**src/rtl/cva5_types.sv**
```systemverilog
// Shared type and constant package for the core's small FIFO feeders.
package cva5_types;

    localparam int PACKER_CNT_W = 32;
    localparam int PACKER_BEATS = 4;

    typedef logic [PACKER_BEATS-1:0] packer_mask_t;

    function automatic logic [PACKER_CNT_W-1:0] packer_sat_inc(input logic [PACKER_CNT_W-1:0] v);
        return (&v) ? v : v + 1'b1;
    endfunction

endpackage

```
**src/rtl/fifo_beat_packer.sv**
```systemverilog
// Packs BEATS narrow beats into one wide FIFO word through an assembly/holding pair.
// Optional: define FIFO_PACKER_FLUSH_EN to let in_last close a partial word.
module fifo_beat_packer
    import cva5_types::*;
#(
    parameter int BEAT_W = 8,
    parameter int BEATS  = 4
) (
    input  logic                    clk,
    input  logic                    rst,
    input  logic                    in_valid,
    output logic                    in_ready,
    input  logic [BEAT_W-1:0]       in_data,
    input  logic                    in_last,
    input  logic                    fifo_full,
    input  logic                    fifo_pop,
    output logic                    fifo_potential_push,
    output logic                    fifo_push,
    output logic [BEAT_W*BEATS-1:0] fifo_data_in,
    output logic [BEATS-1:0]        fifo_beat_mask,
    output logic [PACKER_CNT_W-1:0] words_pushed
);

    localparam int IDX_W  = (BEATS > 1) ? $clog2(BEATS) : 1;
    localparam int WORD_W = BEAT_W * BEATS;

    logic [IDX_W-1:0]        idx_q, idx_d;
    logic [WORD_W-1:0]       a_data_q, a_data_d;
    logic                    a_done_q, a_done_d;
    logic [WORD_W-1:0]       h_data_q, h_data_d;
    logic                    h_valid_q, h_valid_d;
    logic [PACKER_CNT_W-1:0] cnt_q, cnt_d;

    logic push, h_free, accept, xfer, last_lane, close;

    // Look-through: a pop in this cycle frees the slot we are about to write.
    assign push      = h_valid_q & (~fifo_full | fifo_pop);
    assign h_free    = ~h_valid_q | push;
    assign in_ready  = ~a_done_q | h_free;
    assign accept    = in_valid & in_ready;
    assign xfer      = a_done_q & h_free;
    assign last_lane = (idx_q == IDX_W'(BEATS - 1));

    assign fifo_push           = push;
    assign fifo_potential_push = push;
    assign fifo_data_in        = h_data_q;
    assign words_pushed        = cnt_q;

`ifdef FIFO_PACKER_FLUSH_EN
    logic [BEATS-1:0] a_mask_q, a_mask_d;
    logic [BEATS-1:0] h_mask_q, h_mask_d;

    assign close          = last_lane | in_last;
    assign fifo_beat_mask = h_mask_q;

    always_comb begin
        a_mask_d = a_mask_q;
        h_mask_d = h_mask_q;
        if (xfer) begin
            h_mask_d = a_mask_q;
            a_mask_d = '0;
        end
        if (accept) begin
            a_mask_d[idx_q] = 1'b1;
        end
    end

    always_ff @(posedge clk or posedge rst) begin
        if (rst) begin
            a_mask_q <= '0;
            h_mask_q <= '0;
        end else begin
            a_mask_q <= a_mask_d;
            h_mask_q <= h_mask_d;
        end
    end
`else
    logic unused_in_last;

    assign unused_in_last = in_last;
    assign close          = last_lane;
    assign fifo_beat_mask = {BEATS{push}};
`endif

    // Transfer is applied before the beat write so a same-cycle beat lands in a fresh lane 0.
    always_comb begin
        idx_d     = idx_q;
        a_data_d  = a_data_q;
        a_done_d  = a_done_q;
        h_data_d  = h_data_q;
        h_valid_d = h_valid_q;
        cnt_d     = push ? packer_sat_inc(cnt_q) : cnt_q;

        if (xfer) begin
            h_data_d  = a_data_q;
            h_valid_d = 1'b1;
            a_data_d  = '0;
            a_done_d  = 1'b0;
        end else if (push) begin
            h_valid_d = 1'b0;
        end

        if (accept) begin
            a_data_d[int'(idx_q)*BEAT_W +: BEAT_W] = in_data;
            if (close) begin
                a_done_d = 1'b1;
                idx_d    = '0;
            end else begin
                idx_d = idx_q + 1'b1;
            end
        end
    end

    always_ff @(posedge clk or posedge rst) begin
        if (rst) begin
            idx_q     <= '0;
            a_data_q  <= '0;
            a_done_q  <= 1'b0;
            h_data_q  <= '0;
            h_valid_q <= 1'b0;
            cnt_q     <= '0;
        end else begin
            idx_q     <= idx_d;
            a_data_q  <= a_data_d;
            a_done_q  <= a_done_d;
            h_data_q  <= h_data_d;
            h_valid_q <= h_valid_d;
            cnt_q     <= cnt_d;
        end
    end

endmodule

```
**config.mk**
```make
export PLATFORM = ihp-sg13g2
export DESIGN_NAME = fifo_beat_packer
export DESIGN_NICKNAME = d
export VERILOG_FILES = /design/src/rtl/cva5_types.sv /design/src/rtl/fifo_beat_packer.sv
export SDC_FILE = /design/constraint.sdc
export NUM_CORES = 1
export LEC_CHECK = 0
export ABC_AREA = 1
export BUFFER_PORTS_ARGS = -buffer_cell sg13g2_buf_2
export CORE_UTILIZATION = 30
export CTS_CLUSTER_SIZE = 4
export DETAILED_ROUTE_END_ITERATION = 7
export GPL_TIMING_DRIVEN = 0
export PLACE_DENSITY_LB_ADDON = 0.2
export SYNTH_ARGS = -nofsm -noshare
export SYNTH_HDL_FRONTEND = slang
export SYNTH_SLANG_ARGS = --single-unit
export TNS_END_PERCENT = 1
```
**constraint.sdc**
```tcl
create_clock -name clk -period 2.5 [get_ports clk]
set_input_delay 0.125 -clock clk [delete_from_list [all_inputs] [get_ports clk]]
set_output_delay 0.125 -clock clk [all_outputs]
set_load 0.02 [all_outputs]
```
# == Word level (Yosys, flattened, before mapping) ==
# Cells that the tools add are included.
# op_classes
n_addsub,3
eq_ne,1
shift,2
n_mux,9
bitwise_logic,10
n_reduce_logical,3
# op_table
cell,count
2-to-1 mux 32 bit,2
negator 5 -> 33 bit,1
variable shift 8 x 33 -> 32 bit (first input constant),1
variable part select 8 x 33 -> 32 bit,1
adder 32 x 1 -> 32 bit (second input constant),1
bitwise mux 32 bit,1
AND reduction 32 bit,1
2-to-1 mux 1 bit,5
NOT 1 bit,4
AND 1 bit,3
bitwise OR 1 bit,3
adder 2 x 1 -> 2 bit (second input constant),1
== test 2 bit (second input constant),1
2-to-1 mux 2 bit,1
AND reduction 2 bit,1
nonzero test 2 bit,1
# totals
register_bits,100
inputBits,14
out_inout_bits,71
word_cells,34

# == Longest topological paths before layout ==
# Gate-level depths: netlist of run 1.
# logic_depth
ltp_word,8
mapped_depth,15
depth_no_buf,14

# == Worst setup path after synthesis of run 1 ==
# OpenSTA, ideal clock, no wires.
# synth_timing
path_kind,register to register
start,reg cnt_q[0] (netlist: words_pushed[0])
end,reg cnt_q[10] (netlist: words_pushed[10])
setup_ns,0.122
t_arrival_ns,2.394
required_ns,2.378
slack_ns,-0.016
path_stages_with_launch,16
path_buffers,2
period_less_slack_ns,2.516
path_cell_list,dfrbpq_1 > nand2_2 > nor3_2 > nand4_1 > nor3_2 > nand4_1 > nor3_2 > nand4_1 > nor3_2 > nand4_1 > nor3_2 > nand2_1 > nand2_2 > buf_8 > buf_8 > o21ai_1
# synth_via
elab_chain_len,3
word_cells_on_any_way,4
classes_between,add/sub (1); bitwise (1); reduce/logical (2)
# synth_rtl
element,line_no,source
start: declaration,fifo_beat_packer.sv:32,"logic [PACKER_CNT_W-1:0] cnt_q, cnt_d;"
start signal: assignment,fifo_beat_packer.sv:128,cnt_q <= cnt_d;
"parallel branches: the longest is 3 deep, another holds adder 32 x 1 -> 32 bit",-,
# Parallel ways; which one is timed is not known.
# A chain may end at the register's enable or synchronous reset.

# == Worst setup path in the final report of run 1 ==
# layout_timing
start,reg cnt_q[0] (netlist: words_pushed[0])
end,reg cnt_q[3] (netlist: words_pushed[3])
# Same word-level chain as after synthesis.

==> summary.txt, run 1 <==
Floorplanning
  – Die ar.: 0.0387 mm^2
  – Core Rows: 42
  – Initial core utilization: 0.306
  – Chip Width: 197 um
  – Tap Count: 0
  – I/O Pins: 85
  – Core area: 0.0256 mm^2
  – Die height: 197 um

Global route
  – Total GRT Usage: 0.0575
  – First-pass GRT wire length: 24,800 um
  – GRT overflow: 0
  – Largest net degree at the start of global routing: 17
  – Initial antenna violation count: 0
  – GR Layer Usage Metal2: 0.139
  – GR Util Metal3: 0.0946
  – GRT Metal4 Usage: 0.000688
  – Vias in the first global route: 3,494
  – GR peak layer: Metal2

Worst setup path
  – Crit path from: words_pushed[0]
  – CP cell instances: nand2_2, nor3_2, nand4_1, nor3_2, nand4_1, buf_2, nor3_2, nand4_1, buf_2, nor3_2, nand4_1, buf_2, nor3_2, nand2_2, nand2_2, buf_4, buf_1, nand2_1, o21ai_1
  – Reg2reg path depth: 19
  – Crit path top cell by count: nor3_2
  – CP top delay family: simple AND/OR/NAND/NOR gates
  – CP Max Fanout: 8
  – Arrival @ worst endpoint: ~2500 ps
  – FF-to-FF Start: words_pushed[0]
  – CP Depth: 19
  – Worst R2R End: words_pushed[3]
  – Kind of critical path: flop to flop
  – CP max stage delay: around 200 ps
  – R2r setup slk: 220 ps
  – Kind of start point of the critical path: flop
  – Worst EP required: 2660 ps
  – CP bufs+invs: 5
  – Worst Setup End Kind: flop
  – Critical path destination: words_pushed[3]
  – CP max stage cell: dfrbpq_2

STA
  – Final period util: 0.914
  – Final setup viols: 0
  – Max Freq: 0.438 GHz
  – WHS: 64.9 ps
  – Setup_tns: 0 ps
  – Final worst slack: 216 ps
  – Relative max-transition margin: 0.852
  – Final Skew: 3.56 ps
  – Slew @ Worst Pin: ~370 ps
  – Fin. Hold Viols: 0
  – Final min period: roughly 2300 ps
  – Final Max Tran Viols: 0
  – Max-fanout violation count: 1

Clocking
  – Clock slew at reported path FFs: 30 ps
  – Num CTS Buffers: 17
  – H-tree depth: 4
  – Worst-skew pair later-pin latency: 300 ps
  – Clock Sinks: 100
  – Clock root cell: buf_8
  – Post-CTS Hold Buffers: 0
  – CTS tree: built
  – CTS Buffer Depth: 2

Hold path
  – HP Class: input pin to flop

Drt
  – Pre-antenna DRT Iters: 4
  – Iteration-0 DRC Markers: approximately 170
  – Vias/cell: roughly 5.7
  – Residual DRC: 0
  – Post-DR wirelength/cell: around 28 um
  – Wire length on Metal3: between 7000 and 8000 um
  – Wire length on Metal2: 8720 um
  – Vias: around 3,300
  – Final WL: 16,300 um
  – Routed Antenna Nets: 0
  – Routed wl Metal4: 160 um

Synth
  – Unique masters post-synth: 21
  – Synth top area share: 0.625
  – Seq cells post-synth: 100
  – Mean Syn Cell Area: 19.5 um^2
  – YS warnings: 1
  – Gate Count Post-Synth: 401
  – Seq/Total Area, Yosys: 0.625
  – Synth area leaders: dfrbpq_1 63%, mux2_1 7.4%, o21ai_1 7.1%
  – Synth area leader: dfrbpq_1
  – Synth Net Count: ~420
  – Mapped Area: 0.00784 mm^2

Job
  – Max-cap violations: 0

Placed design
  – Cell Area, Placed: approximately 0.0088 mm^2
  – Post-DP HPWL: 11,800 um
  – Routability congestion estimate: just over 0.5
  – Placed Cells: 514
  – Place WS: -937 ps
  – IO buf count: 83

Run status
  – Status: finished, violations left
  – Failing checks: fanout limit

Cells and area
  – Final Instance Area: 0.00993 mm^2
  – Layout area overhead: 26.8%
  – Most common cell after layout, fill and taps aside: dfrbpq_1
  – N_diodes: 0
  – Commonest non-fill, non-tap cells in the layout: 96 x dfrbpq_1, 88 x buf_2, 71 x buf_1
  – Final Non-Filler Cells: slightly below 600
  – Layout Utilization: 0.388
  – Share of cells above drive strength 1: 0.219
  – Nets@finish: roughly 580
  – Layout fillers: 1,614

Power
  – P per Cell Area: 570 mW/mm^2
  – Pwr Total: 5.67 mW
  – Leak Pwr: around 1000 nW
  – Peak supply drop: 4.77 mV
## cell type report
type                       instances  area [um^2]  share of cell area
multi-input combinational        246         2570               0.259
buffer                            16          165              0.0166
clock inverter                    12         65.3             0.00658
sequential                       100         4910               0.494
timing repair buffer             149         1260               0.127
inverter                          39          214              0.0216
clock buffer                      17          749              0.0754
## state kept, by name, summed over array words and instances, names as in the netlist
name / cells
h_valid_q: 1
idx_q: 2
fifo_data_in: 32
words_pushed: 32
a_done_q: 1
a_data_q: 32
## worst reg2reg max path, stage delays in order (launching register included)
cell and delay [ps]:
dfrbpq_2 200, nand2_2 80, nor3_2 90, nand4_1 150, nor3_2 110, nand4_1 110
buf_2 110, nor3_2 90, nand4_1 100, buf_2 110, nor3_2 80, nand4_1 110
buf_2 120, nor3_2 110, nand2_2 80, nand2_2 70, buf_4 120, buf_1 180
nand2_1 90, o21ai_1 50
## cell families (layout without fill, tap and decap cells)
group,after synthesis,count (layout),synth area share
flip-flops,100,100,0.625
XOR/XNOR,22,22,0.0408
multiplexers,32,32,0.0741
AND/OR/NAND/NOR,118,118,0.125
buffers and inverters,55,233,0.0482
AO/OA/AOI/OAI,74,74,0.0864
## layer usage
metal   vias up  share of wire
Metal5        -              0
Metal3       31           0.45
Metal4        0         0.0098
Metal2     1499           0.54
Metal1     1760              -
## Yosys cell counts
cell type and count:
dfrbpq_1 100, nand2_2 2, buf_8 2, nand4_1 7, nor2_1 9, nand2_1 68, buf_1 11, nand3_1 16
inv_1 39, xor2_1 2, o21ai_1 61, xnor2_1 20, buf_2 1, mux2_1 32, nor3_1 3, nand2b_1 6
nor3_2 5, nor2b_1 2, buf_4 2, a21oi_2 1, a21oi_1 12
## where the power goes
group	internal [mW]	total, mW	switching [mW]
Clock	0.972	1.46	0.489
Sequential	2.88	3.05	0.174
Combinational	0.516	1.15	0.635
## repair_timing
item,in CTS,in global routing
setup buffers,33,9
pin swaps,9,11
gates resized for setup,8,6
setup endpoints to repair,32,31
## how the worst min path moves through the flow
stage,startpoint,to,slack (ps),depth (start not counted)
2_1_floorplan,fifo_full,h_valid_q,250,2
3_3_place_gp,a_data_q[15],a_data_q[15],280,2
3_5_place_dp,a_data_q[15],a_data_q[15],280,2
4_1_cts,in_valid,idx_q[0],40,3
5_1_grt,in_valid,idx_q[0],50,3
6_report,fifo_full,h_valid_q,60,3
No activity file was read; power rests on OpenSTA's default activity.
==> run 2, diff against run 1 <==
==> constraint.sdc (replaced) <==
create_clock -name clk -period 2.3 [get_ports clk]
set_input_delay 0.115 -clock clk [delete_from_list [all_inputs] [get_ports clk]]
set_output_delay 0.115 -clock clk [all_outputs]
set_load 0.02 [all_outputs]
==> summary.txt, run 2 (synthesis gave the netlist of run 1 again) <==
STA
  – Final Max Tran Viols: 0 (unchanged)
  – Final setup viols: 0 (unchanged)
  – Final Skew: 3.83 ps (was 3.56 ps)
  – Relative max-transition margin: 0.851 (was 0.852)
  – RSZ-0062 raised after global routing: true
  – Final min period: 2260 ps (was 2280 ps)
  – Setup_tns: 0 ps (unchanged)
  – Final period util: 0.983 (was 0.914)
  – Max-fanout violation count: 1 (unchanged)
  – Fin. Hold Viols: 0 (unchanged)
  – Max Freq: 0.442 GHz (was 0.438 GHz)
  – Slew @ Worst Pin: 374 ps (was 370 ps)

Drt
  – Routed Antenna Nets: 0 (unchanged)
  – Wire length on Metal3: 7430 um (was 7390 um)
  – Pre-antenna DRT Iters: 4 (unchanged)
  – Vias: 3,275 (was 3,290)
  – Post-DR wirelength/cell: 28.5 um (was 28.1 um)
  – Routed wl Metal4: 65 um (was 160 um)
  – Highest routed layer: Metal5 (was Metal4)
  – Residual DRC: 0 (unchanged)
  – Final WL: 16,400 um (was 16,300 um)
  – Wire length on Metal2: 8930 um (was 8720 um)
  – Vias/cell: 5.68 (about the same)
  – Iteration-0 DRC Markers: 154 (was 171)

Worst setup path
  – Crit path top cell by count: nor3_2 (unchanged)
  – Reg2reg path depth: 19 (unchanged)
  – CP max stage delay: 210 ps (was 200 ps)
  – Kind of start point of the critical path: flop (unchanged)
  – R2r setup slk: 40 ps (was 220 ps)
  – Worst R2R End: words_pushed[3] (unchanged)
  – CP top delay family: simple AND/OR/NAND/NOR gates (unchanged)
  – Arrival @ worst endpoint: 2430 ps (was 2450 ps)
  – Crit path from: words_pushed[2] (was words_pushed[0])
  – CP Max Fanout: 8 (unchanged)
  – Critical path destination: words_pushed[3] (unchanged)
  – Kind of critical path: flop to flop (unchanged)
  – CP cell instances: inv_2, nor3_2, nand4_1, nor3_2, nand4_1, buf_2, nor3_2, nand4_1, buf_2, nor3_2, nand4_1, nor3_2, nand2_2, nand2_2, buf_8, buf_16, buf_16, buf_16, o21ai_1 (was nand2_2, nor3_2, nand4_1, nor3_2, nand4_1, buf_2, nor3_2, nand4_1, buf_2, nor3_2, nand4_1, buf_2, nor3_2, nand2_2, nand2_2, buf_4, buf_1, nand2_1, o21ai_1)
  – FF-to-FF Start: words_pushed[2] (was words_pushed[0])
  – Worst Setup End Kind: flop (unchanged)
  – Worst EP required: 2470 ps (was 2660 ps)
  – CP max stage cell: nand4_1 (was dfrbpq_2)
  – CP bufs+invs: 7 (was 5)
  – CP Depth: 19 (unchanged)

Clocking
  – Clock Sinks: 100 (unchanged)
  – Clock slew at reported path FFs: 30 ps (about the same)
  – Worst-skew pair later-pin latency: 300 ps (about the same)
  – Clock root cell: buf_8 (unchanged)
  – CTS Buffer Depth: 2 (unchanged)
  – H-tree depth: 4 (unchanged)
  – Num CTS Buffers: 17 (unchanged)
  – CTS tree: built (unchanged)

Floorplanning
  – Initial core utilization: 0.306 (unchanged)
  – Die height: 197 um (unchanged)
  – Chip Width: 197 um (unchanged)
  – I/O Pins: 85 (unchanged)
  – Die ar.: 0.0387 mm^2 (unchanged)
  – Tap Count: 0 (unchanged)
  – Core area: 0.0256 mm^2 (unchanged)
  – Core Rows: 42 (unchanged)

Power
  – Peak supply drop: 4.52 mV (was 4.77 mV)
  – Comb pwr share: 0.213 (was 0.203)
  – Pint: 4.81 mW (was 4.37 mW)
  – Sw frac: 0.229 (about the same)
  – Clock share of power: 0.255 (was 0.258)
  – Reg power frac: 0.531 (was 0.539)
  – P per Cell Area: 619 mW/mm^2 (was 570 mW/mm^2)
  – Leak Pwr: 1030 nW (was 1040 nW)
  – Pwr Total: 6.24 mW (was 5.67 mW)
  – Net Sw Power: 1.43 mW (was 1.30 mW)

Run status
  – Status: finished, violations left (unchanged)
  – Failing checks: fanout limit (unchanged)

Global route
  – Total GRT Usage: 0.0580 (was 0.0575)
  – Vias in the first global route: 3,521 (was 3,494)
  – GRT overflow: 0 (unchanged)
  – Largest net degree at the start of global routing: 17 (unchanged)
  – First-pass GRT wire length: 25,000 um (was 24,800 um)
  – Initial antenna violation count: 0 (unchanged)

Hold path
  – HP Class: input pin to flop (unchanged)
  – Depth of the worst hold-timing path: 3 (unchanged)

Placed design
  – Routability congestion estimate: 0.508 (unchanged)
  – Placed Cells: 514 (unchanged)
  – Post-DP HPWL: 11,800 um (unchanged)
  – IO buf count: 83 (unchanged)

Cells and area
  – Most common cell after layout, fill and taps aside: dfrbpq_1 (unchanged)
  – Nets@finish: 581 (was 583)
  – N_diodes: 0 (unchanged)
  – Final Non-Filler Cells: 577 (was 579)
  – Multi-input gate area: 0.00257 mm^2 (about the same)
  – Area occupied by registers: 0.00491 mm^2 (unchanged)
  – Layout area overhead: 28.7% (was 26.8%)
  – Commonest non-fill, non-tap cells in the layout: 96 x dfrbpq_1, 87 x buf_2, 66 x nand2_1, 66 x buf_1, 61 x o21ai_1 (was 96 x dfrbpq_1, 88 x buf_2, 71 x buf_1)
  – Layout Utilization: 0.394 (was 0.388)
  – Layout fillers: 1,599 (was 1,614)
  – Share of cells above drive strength 1: 0.227 (was 0.219)

Job
  – Max-cap violations: 0 (unchanged)
[run 2: changes by cell type in the layout (fill, tap and decap cells not counted)]
cell    change
buf_1       -5
buf_16      +4
buf_4       -1
nor2_2      +1
buf_2       -1
nor2_1      -1
buf_8       +1
[run 2: layer usage]
metal,vias up,GRT usage
Metal4,2,0.000458
Metal1,1755,-
Metal3,15,0.0951
Metal5,-,0
Metal2,1503,0.141
[run 2: through the flow]
step / setup WS [ps] / area (um^2) / hold WS [ps]
2_1_floorplan: -216 / 7840 / 245
3_3_place_gp: -698 / 8590 / 278
3_5_place_dp: -1140 / 8810 / 284
4_1_cts: -34.2 / 10000 / 28.6
5_1_grt: -171 / 10100 / 43.1
6_report: 39.5 / 10100 / 52.5
[run 2: power groups by stage]
stage | sequential [mW] | clock [mW] | combinational, mW
after global routing | 3.37 | 1.69 | 1.46
final | 3.31 | 1.59 | 1.33
after floorplan | 3.47 | 0 | 0.604
after detailed placement | 3.35 | 0 | 1.23
after global placement | 3.35 | 0 | 1.19
after CTS | 3.33 | 1.62 | 1.32
[run 2: final cells by class]
type / count / share of cell area
sequential: 100 / 0.487
multi-input combinational: 246 / 0.255
timing repair buffer: 147 / 0.136
clock buffer: 17 / 0.0743
inverter: 39 / 0.0212
buffer: 16 / 0.0203
clock inverter: 12 / 0.00648
[run 2: repair_timing]
item / 4_1_cts / 5_1_grt
gates resized for setup: 23 / 9
pin swaps: 14 / 10
cloned: 0 / 0
setup buffers: 38 / 3
setup endpoints to repair: 32 / 32
hold buffers: 0 / 0
[run 2: worst reg2reg max path, stage by stage, from the launching register on]
cell      delay (ps)
dfrbpq_2         190
inv_2             40
nor3_2           110
nand4_1          150
nor3_2           110
nand4_1          110
buf_2            110
nor3_2           100
nand4_1          110
buf_2            120
nor3_2            80
nand4_1          210
nor3_2           150
nand2_2           90
nand2_2           90
buf_8            100
buf_16            70
buf_16            70
buf_16            70
o21ai_1           70
[run 2: how the worst min path moves through the flow]
stage	startpoint	end	slack [ps]
after global placement	a_data_q[15]	a_data_q[15]	280
final	in_valid	idx_q[0]	50
after floorplan	fifo_full	h_valid_q	240
after detailed placement	a_data_q[15]	a_data_q[15]	280
after global routing	in_valid	idx_q[0]	40
after CTS	in_valid	idx_q[0]	30
